## config.mk

```make
export PLATFORM = asap7
export DESIGN_NAME = seq_divider
export DESIGN_NICKNAME = d
export VERILOG_FILES = /design/src/rtl/seq_divider_pkg.sv /design/src/rtl/seq_divider_div_sub_stage.sv /design/src/rtl/seq_divider.sv
export SDC_FILE = /design/constraint.sdc
export NUM_CORES = 1
export LEC_CHECK = 0
export BUFFER_PORTS_ARGS = -buffer_cell BUFx4_ASAP7_75t_R
export CAP_MARGIN = 0
export CORE_MARGIN = 1
export CORE_UTILIZATION = 38
export CORNER = TC
export CTS_BUF_LIST = BUFx8_ASAP7_75t_R
export CTS_CLUSTER_DIAMETER = 8
export DETAILED_ROUTE_END_ITERATION = 10
export PLACE_DENSITY = 0.67
export SLEW_MARGIN = 20
export SYNTH_ARGS = -nofsm -noshare
export SYNTH_HDL_FRONTEND = slang
export SYNTH_SLANG_ARGS = --single-unit
```

## constraint.sdc

```tcl
# times in ps, capacitances in fF
create_clock -name clk -period 460 [get_ports clk]
set_input_delay 23 -clock clk [delete_from_list [all_inputs] [get_ports clk]]
set_output_delay 23 -clock clk [all_outputs]
set_load 1 [all_outputs]
```

## src/rtl/seq_divider_pkg.sv

```systemverilog
// Shared definitions for the sequential restoring divider: controller
// state encodings and the iteration counter sizing helper.
package seq_divider_pkg;

  // Controller states; the unused encoding 2'd3 is treated as IDLE.
  typedef enum logic [1:0] {
    IDLE = 2'd0,
    RUN  = 2'd1,
    DONE = 2'd2
  } divState_e;

  // Iteration counter width: wide enough to hold WIDTH itself.
  function automatic int cntWidth(input int width);
    return $clog2(width) + 1;
  endfunction

endpackage

```

## src/rtl/seq_divider_div_sub_stage.sv

```systemverilog
// Trial subtract stage of the restoring divider: a WIDTH+1-bit ripple
// chain of full-adder cells computing minuend + ~subtrahend + 1.
// Only the low WIDTH difference bits are handed back. The carry out of
// the top cell is the "no borrow" flag, so nonNeg_o=1 means minuend >= subtrahend.
module div_sub_stage #(
  parameter int WIDTH = 4
) (
  input  logic [WIDTH:0]   minuend_i,
  input  logic [WIDTH:0]   subtrahend_i,
  output logic [WIDTH-1:0] diff_o,
  output logic             nonNeg_o
);

  logic carry;
  logic subBit;

  // Ripple the full-adder cells from LSB upward with carry-in of one.
  always_comb begin
    diff_o   = '0;
    carry    = 1'b1;
    subBit   = 1'b0;
    for (int i = 0; i < WIDTH; i++) begin
      subBit    = ~subtrahend_i[i];
      diff_o[i] = minuend_i[i] ^ subBit ^ carry;
      carry     = (minuend_i[i] & subBit) | (minuend_i[i] & carry) | (subBit & carry);
    end
    subBit   = ~subtrahend_i[WIDTH];
    nonNeg_o = (minuend_i[WIDTH] & subBit) | (minuend_i[WIDTH] & carry) | (subBit & carry);
  end

endmodule

```

## src/rtl/seq_divider.sv

```systemverilog
// Unsigned sequential restoring divider. One trial subtract per clock
// over WIDTH iterations, with a start/busy/done handshake. Divide by
// zero short-circuits straight to DONE with quotient all ones.
module seq_divider
  import seq_divider_pkg::*;
#(
  parameter int WIDTH = 4
) (
  input  logic             clk,
  input  logic             rst,
  input  logic             start_i,
  input  logic [WIDTH-1:0] dividend_i,
  input  logic [WIDTH-1:0] divisor_i,
  output logic             busy_o,
  output logic             done_o,
  output logic [WIDTH-1:0] quotient_o,
  output logic [WIDTH-1:0] remainder_o,
  output logic             dz_o
);

  localparam int CntW = cntWidth(WIDTH);

  divState_e       state_q, state_d;
  logic [WIDTH-1:0] quotient_q, quotient_d;
  logic [WIDTH-1:0] remainder_q, remainder_d;
  logic [WIDTH-1:0] divisor_q, divisor_d;
  logic [CntW-1:0]  count_q, count_d;
  logic             dz_q, dz_d;

  logic [WIDTH:0]   trialMinuend;
  logic [WIDTH:0]   trialSubtrahend;
  logic [WIDTH-1:0] trialDiff;
  logic             trialNonNeg;
  logic [WIDTH-1:0] shiftedRem;

  // The quotient register doubles as the dividend shifter: its MSB is
  // the next bit pulled down into the partial remainder.
  assign shiftedRem      = {remainder_q[WIDTH-2:0], quotient_q[WIDTH-1]};
  assign trialMinuend    = {remainder_q, quotient_q[WIDTH-1]};
  assign trialSubtrahend = {1'b0, divisor_q};

  div_sub_stage #(
    .WIDTH(WIDTH)
  ) uSubStage (
    .minuend_i   (trialMinuend),
    .subtrahend_i(trialSubtrahend),
    .diff_o      (trialDiff),
    .nonNeg_o    (trialNonNeg)
  );

  // State and datapath registers; reset discards any in-flight operation.
  always_ff @(posedge clk) begin
    if (rst) begin
      state_q     <= IDLE;
      quotient_q  <= '0;
      remainder_q <= '0;
      divisor_q   <= '0;
      count_q     <= '0;
      dz_q        <= 1'b0;
    end else begin
      state_q     <= state_d;
      quotient_q  <= quotient_d;
      remainder_q <= remainder_d;
      divisor_q   <= divisor_d;
      count_q     <= count_d;
      dz_q        <= dz_d;
    end
  end

  // Next-state and datapath update: iterate in RUN, accept new work in IDLE/DONE.
  always_comb begin
    state_d     = state_q;
    quotient_d  = quotient_q;
    remainder_d = remainder_q;
    divisor_d   = divisor_q;
    count_d     = count_q;
    dz_d        = dz_q;
    case (state_q)
      RUN: begin
        remainder_d = trialNonNeg ? trialDiff : shiftedRem;
        quotient_d  = {quotient_q[WIDTH-2:0], trialNonNeg};
        count_d     = count_q + CntW'(1);
        if (count_q == CntW'(WIDTH - 1)) begin
          state_d = DONE;
        end
      end
      default: begin
        if (start_i) begin
          count_d = '0;
          if (divisor_i != '0) begin
            divisor_d   = divisor_i;
            quotient_d  = dividend_i;
            remainder_d = '0;
            dz_d        = 1'b0;
            state_d     = RUN;
          end else begin
            quotient_d  = '1;
            remainder_d = dividend_i;
            dz_d        = 1'b1;
            state_d     = DONE;
          end
        end else begin
          state_d = IDLE;
        end
      end
    endcase
  end

  assign busy_o      = (state_q == RUN);
  assign done_o      = (state_q == DONE);
  assign quotient_o  = quotient_q;
  assign remainder_o = remainder_q;
  assign dz_o        = dz_q;

endmodule
```

Word-level counts from Yosys, hierarchy flattened
Cells that the tools add are included.

Register bits: 18. Bits of input ports: 11. Output and inout port bits: 11.

Add/subtract/negate cells: 1. Equality and inequality tests: 4. Multiplexer cells: 14. Bitwise gates (word level): 34. Reductions and logical operators: 4.

Operators by type and width (count): two-way mux 4 bit (7); bitwise AND 1 bit (11); OR 1 bit (10); two-way mux 2 bit (4); XOR 1 bit (7); two-way mux 3 bit (2); inverter 1 bit (6); nonzero test 4 bit (1); adder 3 x 1 -> 3 bit, second input constant (1); == test 3 x 2 -> 1 bit, second input constant (1); AND reduction 3 bit (1); == test 2 x 1 -> 1 bit, second input constant (1); == test 2 bit, second input constant (1); inequality test 2 x 1 -> 1 bit, second input constant (1); AND reduction 2 bit (1); nonzero test 2 bit (1); two-way mux 1 bit (1).

Logic depth before layout (Yosys ltp)
Gate-level depths: netlist (run 1).

Depth after elaboration: 18. Depth in mapped cells: 9. Gate-level depth less buffers: 9.

By module
Synthesis (run 1) repeated with hierarchy kept, for this count alone.

Cell total of the unflattened synthesis: 121. Area total of the unflattened synthesis: 15.236 µm².

Modules (own cells, without submodules): seq_divider (instances 1, cells an instance 107, area each 13.705 µm², sequential area each 5.249 µm²); div_sub_stage (instances 1, cells an instance 14, area each 1.531 µm², sequential area each 0.000 µm²).

Least setup slack after synthesis (run 1)
No wires, ideal clock.

Kind: flip-flop to flip-flop. Start point: register divisor_q[0]. End point: register remainder_q[3], in the netlist remainder_o[3]. Setup time: 6.8 ps. Arrival: 273.6 ps. Data required time: 453.2 ps. Setup slack: 179.6 ps. Stages on the path, launching flop included: 10. Buffers on the path: 0. Clock period less this slack: 280.4 ps. Cell sequence: DFFHQNx1 INVx1 AND2x2 FAx1 INVx1 FAx1 XOR2x2 AND3x1 OR3x1 OA211x2.

Cells in the longest elaborated chain, start to end: 18.

Ends and longest elaborated chain: from (decl) (line seq_divider.sv:26) `logic [WIDTH-1:0] divisor_q, divisor_d;`; from (signal assigned) (line seq_divider.sv:64) `divisor_q <= divisor_d;`; inverter 1 bit * (line seq_divider_div_sub_stage.sv:23) `subBit = ~subtrahend_i[i];`; bitwise AND 1 bit (line seq_divider_div_sub_stage.sv:25) `carry = (minuend_i[i] & subBit) | (minuend_i[i] & carry) | (subBit & carry);`; OR 1 bit (line seq_divider_div_sub_stage.sv:25); OR 1 bit * (line seq_divider_div_sub_stage.sv:25); bitwise AND 1 bit (line seq_divider_div_sub_stage.sv:25); OR 1 bit (line seq_divider_div_sub_stage.sv:25); OR 1 bit * (line seq_divider_div_sub_stage.sv:25); bitwise AND 1 bit (line seq_divider_div_sub_stage.sv:25); OR 1 bit (line seq_divider_div_sub_stage.sv:25); OR 1 bit * (line seq_divider_div_sub_stage.sv:25); bitwise AND 1 bit (line seq_divider_div_sub_stage.sv:25); OR 1 bit (2 in series) (line seq_divider_div_sub_stage.sv:25); bitwise AND 1 bit (line seq_divider_div_sub_stage.sv:28) `nonNeg_o = (minuend_i[WIDTH] & subBit) | (minuend_i[WIDTH] & carry) | (subBit & carry);`; OR 1 bit (2 in series) (line seq_divider_div_sub_stage.sv:28); two-way mux 4 bit * (line seq_divider.sv:80) `remainder_d = trialNonNeg ? trialDiff : shiftedRem;`; two-way mux 4 bit * (line seq_divider.sv:78) `case (state_q)`; to (signal assigned) (line seq_divider.sv:63) `remainder_q <= remainder_d;`; to (decl) (line seq_divider.sv:25) `logic [WIDTH-1:0] remainder_q, remainder_d;`.

Every way passes the cells marked *; elsewhere a longest branch is shown, timed or not. A chain may end at the register's enable or synchronous reset.

Final worst setup path (run 1)
Ends and elaborated chain as after synthesis.

==> run metrics, run 1 <==
outcome completed; kind of critical path register to register; flop2flop setup slack about 170 ps; Syn Nets 134; sw frac 26.4%; Post-Syn Area approximately 15 um^2; area of the die about 70 um^2; I/O Buffers 21; CP Launch Type register; Hold Crit Start rst; actual slew at the worst max-slew pin roughly 110 ps; wire per inst about 1.6 um; Remaining DRCs 0; synthesized area per cell about 0.13 um^2; DIE HEIGHT around 8.4 um; CTS resizes 0; Slowest-stage cell, CP DFFHQNx1; maximum VDD drop 2.06 mV; synthesis-stage register bit count 18; Final Max Tran Viols 0; slew margin rel. about 65%; Sequential Power Share about two fifths; maximum root-to-sink buffer count 2; Final setup violation count 0; Sequential Area approximately 5.2 um^2; Gate power share approximately 27%; CTS tree done; Psw between 30 and 40 uW; worst reg2reg startpoint divisor_q[0]; hold path depth 3; Placer Congestion 0.469; Starting Density between 30 and 40%; final hold vios 0; Max Clk Rate ~3400 MHz; final wirelength around 310 um; Post-Syn Instances ~120; vias per cell 6.30; CTS buffer count 3; FP Rows 23; CTS Root Cell BUFx8; post-layout util 49.2%; Nets around 160; Yosys cell types 30; Pint 101 uW; fillers 218; total negative slack 0 ps; most common cell after layout, fill and taps aside BUFx4; IO Pins 22; Hold WC Path Type input pin to register; Setup crit end kind register; Layout area overhead 25.6%; Post-DP HPWL 235 um; minimum clock period roughly 290 ps; static leakage 0.0167 uW; PwrDens about 7000 mW/mm^2; CP arrival 331 ps; ratio of cells with drive above 1 in the final layout between 40% and 50%; Seq/Total Area, Yosys ~34%; largest net degree at the start of global routing 17; r2r endpoint remainder_o[3]; drt initial violations between 80 and 90; total track usage 5.97%; H-tree depth 1; clock skew 1.56 ps; multi-input logic area 8.68 um^2; Final Non-Filler Cells around 190; delay-heaviest family, CP simple AND/OR/NAND/NOR gates; vias in the first global route ~1200; highest-count cells in the layout ignoring fill and taps BUFx4 (21), DFFHQNx1 (18), INVx1 (16); Final period util a little under two thirds; Clock transition at path regs roughly 15 ps; Clock power frac 32.8%; reg2reg path depth 9; crit path buf inv count 2; worst-skew pair later-pin latency roughly 44 ps; Die X 8.36 um; unrepaired setup endpoints after global routing no; crit-path max cell delay around 54 ps; WHS Endpoint state_q[0]; Diodes inserted 0; Core Region 39.2 um^2; post-route ant nets 0; Critical Path RT approximately 500 ps; maxcap violations 0; grt total ovfl 0; DRT Pass-1 Iters 4; Worst Path Max Fanout 3; first-pass GRT wire length 517 um; Synth Warn # 1; crit-path cells INVx1 -> AND2x2 -> FAx1 -> INVx1 -> FAx1 -> XOR2x2 -> AND3x1 -> OR3x1 -> OA211x2; via count around 1200; CTS sink cnt 18; Cells after DPL 184
==> worst max path at each step <==
| stage | depth (start not counted) | endpoint | slack (ps) | from |
|---|---|---|---|---|
| 3_5_place_dp | 9 | remainder_o[3] | 170 | divisor_q[0] |
| 3_3_place_gp | 9 | remainder_o[3] | 175 | divisor_q[0] |
| 5_1_grt | 9 | remainder_o[3] | 158 | divisor_q[0] |
| 4_1_cts | 9 | remainder_o[3] | 167 | divisor_q[0] |
| 6_report | 9 | remainder_o[3] | 169 | divisor_q[0] |
| 2_1_floorplan | 9 | remainder_o[3] | 180 | divisor_q[0] |
==> power by group through the flow <==
stage	logic, uW	registers [uW]	clock network, uW
after floorplan	28.5	55.8	0
after global placement	37.1	56.6	0
after detailed placement	37.5	56.6	0
after CTS	37.7	55.2	45.3
after global routing	39.2	55.5	47.1
final	37.5	55.2	45.2
==> stage by stage <==
step / instance area (um^2) / setup WS (ps) / total power (uW) / hold slack (ps)
global placement: 18.5 / 175 / 93.7 / 43.1
floorplan: 15.4 / 180 / 84.2 / 17.7
finish: 19.3 / 169 / 138 / 9.44
global route: 19.3 / 158 / 142 / 10.1
detailed placement: 18.5 / 170 / 94.1 / 43.6
CTS: 19.3 / 167 / 138 / 9.92
==> state kept, by name (all words and copies together) (netlist names) <==
register     count
remainder_o      4
state_q          2
quotient_o       4
dz_o             1
divisor_q        4
count_q          3
==> synth_stat cells, drive strengths merged <==
master	instances	area, um^2
INV	22	1.12
AND5	1	0.292
OR3	4	0.350
AND2	8	0.700
XOR2	1	0.160
AO21	4	0.350
NAND2	2	0.233
AOI21	2	0.233
AND3	9	0.787
OR2	1	0.0875
AND4	2	0.204
NOR2	7	0.612
BUF	4	0.321
MAJ	2	0.262
OA211	2	0.233
AO22	2	0.262
DFFHQN	18	5.25
AO221	2	0.292
AO32	4	0.467
OA222	3	0.525
OA22	1	0.146
OA31	2	0.437
FA	2	0.408
OA21	13	1.33
OR4	3	0.306
==> kinds of logic (layout without fill, tap and decap cells) <==
group / Yosys count / count (layout) / synth area share [%]
simple gates: 37 / 37 / 23.2
compound gates: 35 / 35 / 27.8
buf+inv: 26 / 48 / 9.39
flops: 18 / 18 / 34.2
fa+ha+maj: 4 / 4 / 4.36
xor+xnor: 1 / 1 / 1.04
==> per-layer routing <==
metal	routed length [um]	vias to the layer above	global-route usage [%]
M7	0	-	0
M6	0	0	0
M5	12	0	2.35
M4	25	16	2.24
M3	149	59	11.9
M2	122	649	12.8
M1	-	467	-
==> area by class of cell <==
cell class	instances	area share [%]
well taps	46	6.95
multi-input cells	77	44.9
repair buffers	22	11.5
inverters	22	5.82
clock buffers	4	3.63
flip-flops and latches	18	27.2
==> worst reg2reg max path: stages (launching register included) <==
cell,delay (ps)
DFFHQNx1,54
INVx1,15
AND2x2,23
FAx1,20
INVx1,18
FAx1,40
XOR2x2,37
AND3x1,18
OR3x1,27
OA211x2,35
==> timing repair <==
action	in CTS	in global routing
endpoints found under the hold margin	2	0
hold buffers	1	0
setup buffers	0	0
(Power assumes the default switching activity.)
==> run 2, diff against run 1 <==
- PLACE_DENSITY: 0.67 -> 0.69
- clock period: 460 -> 250 ps (I/O delays scaled with it)
==> run 2 against run 1 <==
Net effect:
- sequential cell count did not move
- global-route usage down 0.23 points
- critical path depth unchanged
- first-iteration DRC count fell by 72%
- non-clock buffer count grew 4
- clock power increased by 87%
- clock skew up 0.66 ps
- power rose by 86%
- the flow now finishes with violations (negative setup slack)
- critical path type unchanged
- maximum frequency increased by 0.46%
- largest cell class unchanged
==> run metrics, run 2 (synthesis gave the netlist of run 1 again) <==
outcome complete, but fails checks; failing checks negative setup slack; clock skew 2.21 ps (+0.658 ps); Slowest-stage cell, CP DFFHQNx1; hold path depth 3 (unchanged); sw frac 26.8% (+0.32 points); CTS sink cnt 18 (unchanged); ratio of cells with drive above 1 in the final layout 48.3% (+1.4 points); crit path buf inv count 2 (unchanged); most common cell after layout, fill and taps aside BUFx4; FP Rows 23 (unchanged); Final setup violation count 5 (+5); Hold WC Path Type input pin to register; maximum VDD drop 4.23 mV (+100%); actual slew at the worst max-slew pin 111 ps (-2.09 ps); pre-CTS worst setup slack -38.9 ps (-208 ps); Clock transition at path regs 16 ps (about the same); Final Max Tran Viols 0 (unchanged); wire per inst 1.61 um (-2.1%); Core Region 39.2 um^2 (unchanged); DRT Pass-1 Iters 3 (-1); maximum root-to-sink buffer count 2 (unchanged); Layout area overhead 27.8%; Psw 68.8 uW (+89%); grt total ovfl 0 (unchanged); area of the die 69.9 um^2 (unchanged); DIE HEIGHT 8.36 um (unchanged); I/O Buffers 21 (unchanged); minimum clock period 290 ps (-1.34 ps); largest net degree at the start of global routing 17 (unchanged); post-layout util 50.1% (+0.85 points); PwrDens 13100 mW/mm^2 (+83%); Pint 188 uW (+86%); worst-skew pair later-pin latency 45 ps (about the same); Critical Path RT 289 ps (-210 ps); CP Depth 9 (unchanged); Max Clk Rate 3450 MHz (+0.46%); Placer Congestion 0.470 (+0.28%); Sequential Power Share 39.2% (-0.8 points); kind of critical path register to register; crit-path max cell delay 54 ps (about the same); drt initial violations 23 (-72%); Setup crit end kind register; final wirelength 310 um (unchanged); CP Launch Type register; CTS buffer count 3 (unchanged); Final period util 116% (+53 points); total negative slack -120 ps (-120 ps); crit-path cells INVx1 -> AND2x2 -> FAx1 -> INVx1 -> FAx1 -> XOR2x2 -> AND3x1 -> OR3x1 -> OA211x2; final hold vios 0 (unchanged); unrepaired setup endpoints after global routing yes; CTS tree done; via count 1196 (+0.42%); Worst Path Max Fanout 3 (unchanged); CTS resizes 0 (unchanged); Diodes inserted 0 (unchanged); Clock power frac 32.9% (about the same); delay-heaviest family, CP simple AND/OR/NAND/NOR gates; Starting Density 39.2% (unchanged); Power Total 257 uW (+86%); H-tree depth 1 (unchanged); reg2reg path depth 9 (unchanged); static leakage 0.0172 uW (+3.1%); Remaining DRCs 0 (unchanged); highest-count cells in the layout ignoring fill and taps BUFx4 (21), DFFHQNx1 (18), INVx1 (16); post-route cell area 19.6 um^2 (+1.7%); placed cell areas 18.7 um^2 (+0.94%); maxcap violations 0 (unchanged); IO Pins 22 (unchanged); total track usage 5.74% (-0.23 points); Gate power share 28.0% (+0.8 points); Nets 161 (+2.5%); first-pass GRT wire length 498 um (-3.7%); CTS Root Cell BUFx8; setup slack after layout -40.1 ps (-209 ps); slew margin rel. 65.5% (+0.65 points); vias in the first global route 1150 (-3.3%); Die X 8.36 um (unchanged); vias per cell 6.20 (-1.7%); post-route ant nets 0 (unchanged); Post-DP HPWL 237 um (+0.81%); CP arrival 330 ps (about the same)
run 2: cell type report:
type / instances / area (um^2)
tap: 46 / 1.34
sequential: 18 / 5.25
timing repair buffer: 26 / 2.55
clock buffer: 4 / 0.700
inverter: 22 / 1.12
multi-input combinational: 77 / 8.68
fill: 202 / 19.6
run 2: final timing paths:
check	slack, ps	start	end
worst min register to register	77	count_q[0]	count_q[0]
worst max-delay path	-40	divisor_q[0]	remainder_o[3]
worst min-delay path	0.3	rst	count_q[0]
worst max register to register	-40	divisor_q[0]	remainder_o[3]
run 2: layer usage:
layer  GRT usage, %  up-vias  routed length, um
M1                -      475                  -
M2             11.9      635                119
M3             11.9       70                151
M4             2.66       16                 27
M5             1.59        0                 11
M6                0        0                  0
M7                0        -                  0
run 2: power by group through the flow:
stage	Clock [uW]	Combinational, uW	Sequential [uW]
after floorplan	0	52.3	103
after global placement	0	70.2	103
after detailed placement	0	70.7	103
after CTS	84.8	72.2	101
after global routing	87.2	74.8	101
final	84.6	71.9	101
run 2: timing repair:
item | in CTS | in global routing
hold endpoints to repair | 2 | 0
endpoints found under the setup margin | 5 | 5
hold buffers | 2 | 0
pin swaps | 3 | 0
setup buffers | 1 | 0
run 2: metrics by stage:
| stage | hold slack [ps] | instances |
|---|---|---|
| finish | 0.286 | 193 |
| global route | 1.14 | 193 |
| CTS | 0.893 | 193 |
| detailed placement | 32.5 | 186 |
| global placement | 32.6 | 186 |
| floorplan | 7.21 | 121 |
run 2: worst register-to-register path, stage delays in order (launching register included):
cell	delay, ps
DFFHQNx1	54
INVx1	13
AND2x2	22
FAx1	20
INVx1	19
FAx1	39
XOR2x2	38
AND3x1	18
OR3x1	27
OA211x2	35
==> run 3, diff against run 2 <==
- CORE_UTILIZATION: 38 -> 52
- PLACE_DENSITY: 0.69 -> 0.86
==> run 3 against run 2 <==
Net effect:
- the flow still finishes with violations (negative setup slack)
- core utilization up 21 points
- largest power group unchanged
- non-clock buffer count is 2 higher
- critical endpoint unchanged
- critical path depth did not move
==> run metrics, run 3 (synthesis gave the netlist of run 1 again) <==
DIE HEIGHT 7.44 um (-11%); total track usage 7.24% (+1.5 points); I/O Buffers 21 (unchanged); most common cell after layout, fill and taps aside BUFx4; crit-path max cell delay 55 ps (about the same); maximum root-to-sink buffer count 2 (unchanged); ratio of cells with drive above 1 in the final layout 49.0% (+0.69 points); Starting Density 55.5% (+16 points); Nets 163 (+1.2%); reg2reg path depth 9 (unchanged); hold path depth 3 (unchanged); PwrDens 13200 mW/mm^2 (+0.76%); CP Launch Type register; Cells after DPL 179 (-3.8%); actual slew at the worst max-slew pin 112 ps (+1.40 ps); final wirelength 318 um (+2.6%); CTS buffer count 3 (unchanged); Core Region 27.7 um^2 (-29%); Setup crit end kind register; unrepaired setup endpoints after global routing yes; first-pass GRT wire length 520 um (+4.4%); WHS Endpoint count_q[0]; delay-heaviest family, CP simple AND/OR/NAND/NOR gates; Die X 7.44 um (-11%); Final setup violation count 5 (unchanged); setup slack after layout -42.9 ps (-2.80 ps); static leakage 0.0175 uW (+1.8%); failing checks negative setup slack; IO Pins 22 (unchanged); Worst Path Max Fanout 3 (unchanged); r2r endpoint remainder_o[3]; flop2flop setup slack -43 ps (-3 ps); clock skew 1.76 ps (-0.457 ps); Slowest-stage cell, CP DFFHQNx1; CTS Root Cell BUFx8; highest-count cells in the layout ignoring fill and taps BUFx4 (21), DFFHQNx1 (18), INVx1 (16); Hold Crit Start rst; via count 1221 (+2.1%); DRT Pass-1 Iters 2 (-1); crit path buf inv count 2 (unchanged); CTS tree done; drt initial violations 27 (+17%); post-route ant nets 0 (unchanged); Diodes inserted 0 (unchanged); maxcap violations 0 (unchanged); Final Non-Filler Cells 187 (-3.1%); crit-path cells INVx1 -> AND2x2 -> FAx1 -> INVx1 -> FAx1 -> XOR2x2 -> AND3x1 -> OR3x1 -> OA211x2; placed cell areas 18.6 um^2 (-0.78%); worst reg2reg startpoint divisor_q[0]; area of the die 55.3 um^2 (-21%); CP arrival 333 ps (+3 ps); minimum clock period 293 ps (+2.80 ps); final hold vios 0 (unchanged); vias per cell 6.53 (+5.4%); Max Clk Rate 3410 MHz (-0.96%); Hold WC Path Type input pin to register; post-route cell area 19.6 um^2 (-0.30%); Remaining DRCs 0 (unchanged); Final period util 117% (+1.1 points); vias in the first global route 1170 (+1.7%); grt total ovfl 0 (unchanged); Final Max Tran Viols 0 (unchanged); Clock transition at path regs 15 ps (about the same); Layout area overhead 27.4%; Post-DP HPWL 237 um (+0.17%); CTS resizes 0 (unchanged); outcome complete, but fails checks; H-tree depth 1 (unchanged); wire per inst 1.70 um (+5.9%); FP Rows 19 (-17%); slew margin rel. 65.0% (-0.44 points); Critical Path RT 290 ps (about the same); worst-skew pair later-pin latency 45 ps (about the same); Placer Congestion 0.469 (-0.17%); largest net degree at the start of global routing 17 (unchanged); kind of critical path register to register; maximum VDD drop 8.70 mV (+110%); CTS sink cnt 18 (unchanged)
-- run 3: cell count changes in the layout (fill, tap and decap cells not counted) --
cell	before	now
BUFx3	3	5
-- run 3: stage by stage --
step	util, %	setup WS (ps)	hold WS [ps]	TNS [ps]	power (uW)
after floorplan	-	-30.4	7.21	-94.5	155
final	70.7	-42.9	1.59	-147	258
after detailed placement	67.0	-39.0	32.4	-145	175
after global routing	70.7	-51.6	0.912	-188	265
after CTS	70.4	-41.7	1.07	-139	258
after global placement	67.0	-32.0	32.5	-111	174
-- run 3: metal layers --
metal	wire, um	global-route usage, %	up-vias
M1	-	-	479
M3	164	15.1	69
M2	113	14.5	656
M7	0	0	-
M6	0	0	0
M4	26	3.26	17
M5	12	2.22	0
-- run 3: cell type report --
| cell class | instances | area, um^2 |
|---|---|---|
| clock buffers | 4 | 0.700 |
| fillers | 141 | 8.12 |
| inverters | 22 | 1.12 |
| multi-input cells | 77 | 8.68 |
| flip-flops and latches | 18 | 5.25 |
| well taps | 38 | 1.11 |
| repair buffers | 28 | 2.73 |
-- run 3: worst min-delay path, stage by stage --
cell and delay [ps]:
BUFx2 13, BUFx4 23, NOR2x1 11
-- run 3: timing repair --
action / 4_1_cts / 5_1_grt
hold buffers: 2 / 0
hold endpoints to repair: 2 / 0
pin swaps: 1 / 0
setup buffers: 1 / 1
endpoints found under the setup margin: 5 / 5
gates cloned: 0 / 0
-- run 3: worst max-delay path by stage --
stage	start	end	slack (ps)	cells past startpoint
2_1_floorplan	divisor_q[0]	remainder_o[3]	-30	9
3_3_place_gp	divisor_q[0]	remainder_o[3]	-32	9
3_5_place_dp	divisor_q[0]	remainder_o[3]	-39	9
4_1_cts	divisor_q[0]	remainder_o[3]	-42	9
5_1_grt	divisor_q[0]	remainder_o[3]	-52	9
6_report	divisor_q[0]	remainder_o[3]	-43	9
-- run 3: power by group --
part	switching (uW)	leakage (uW)	internal (uW)	total (uW)
Combinational	33.3	0.0125	40.0	73.3
Sequential	5.96	0.00404	95.1	101
Clock	30.0	0.000955	54.2	84.2
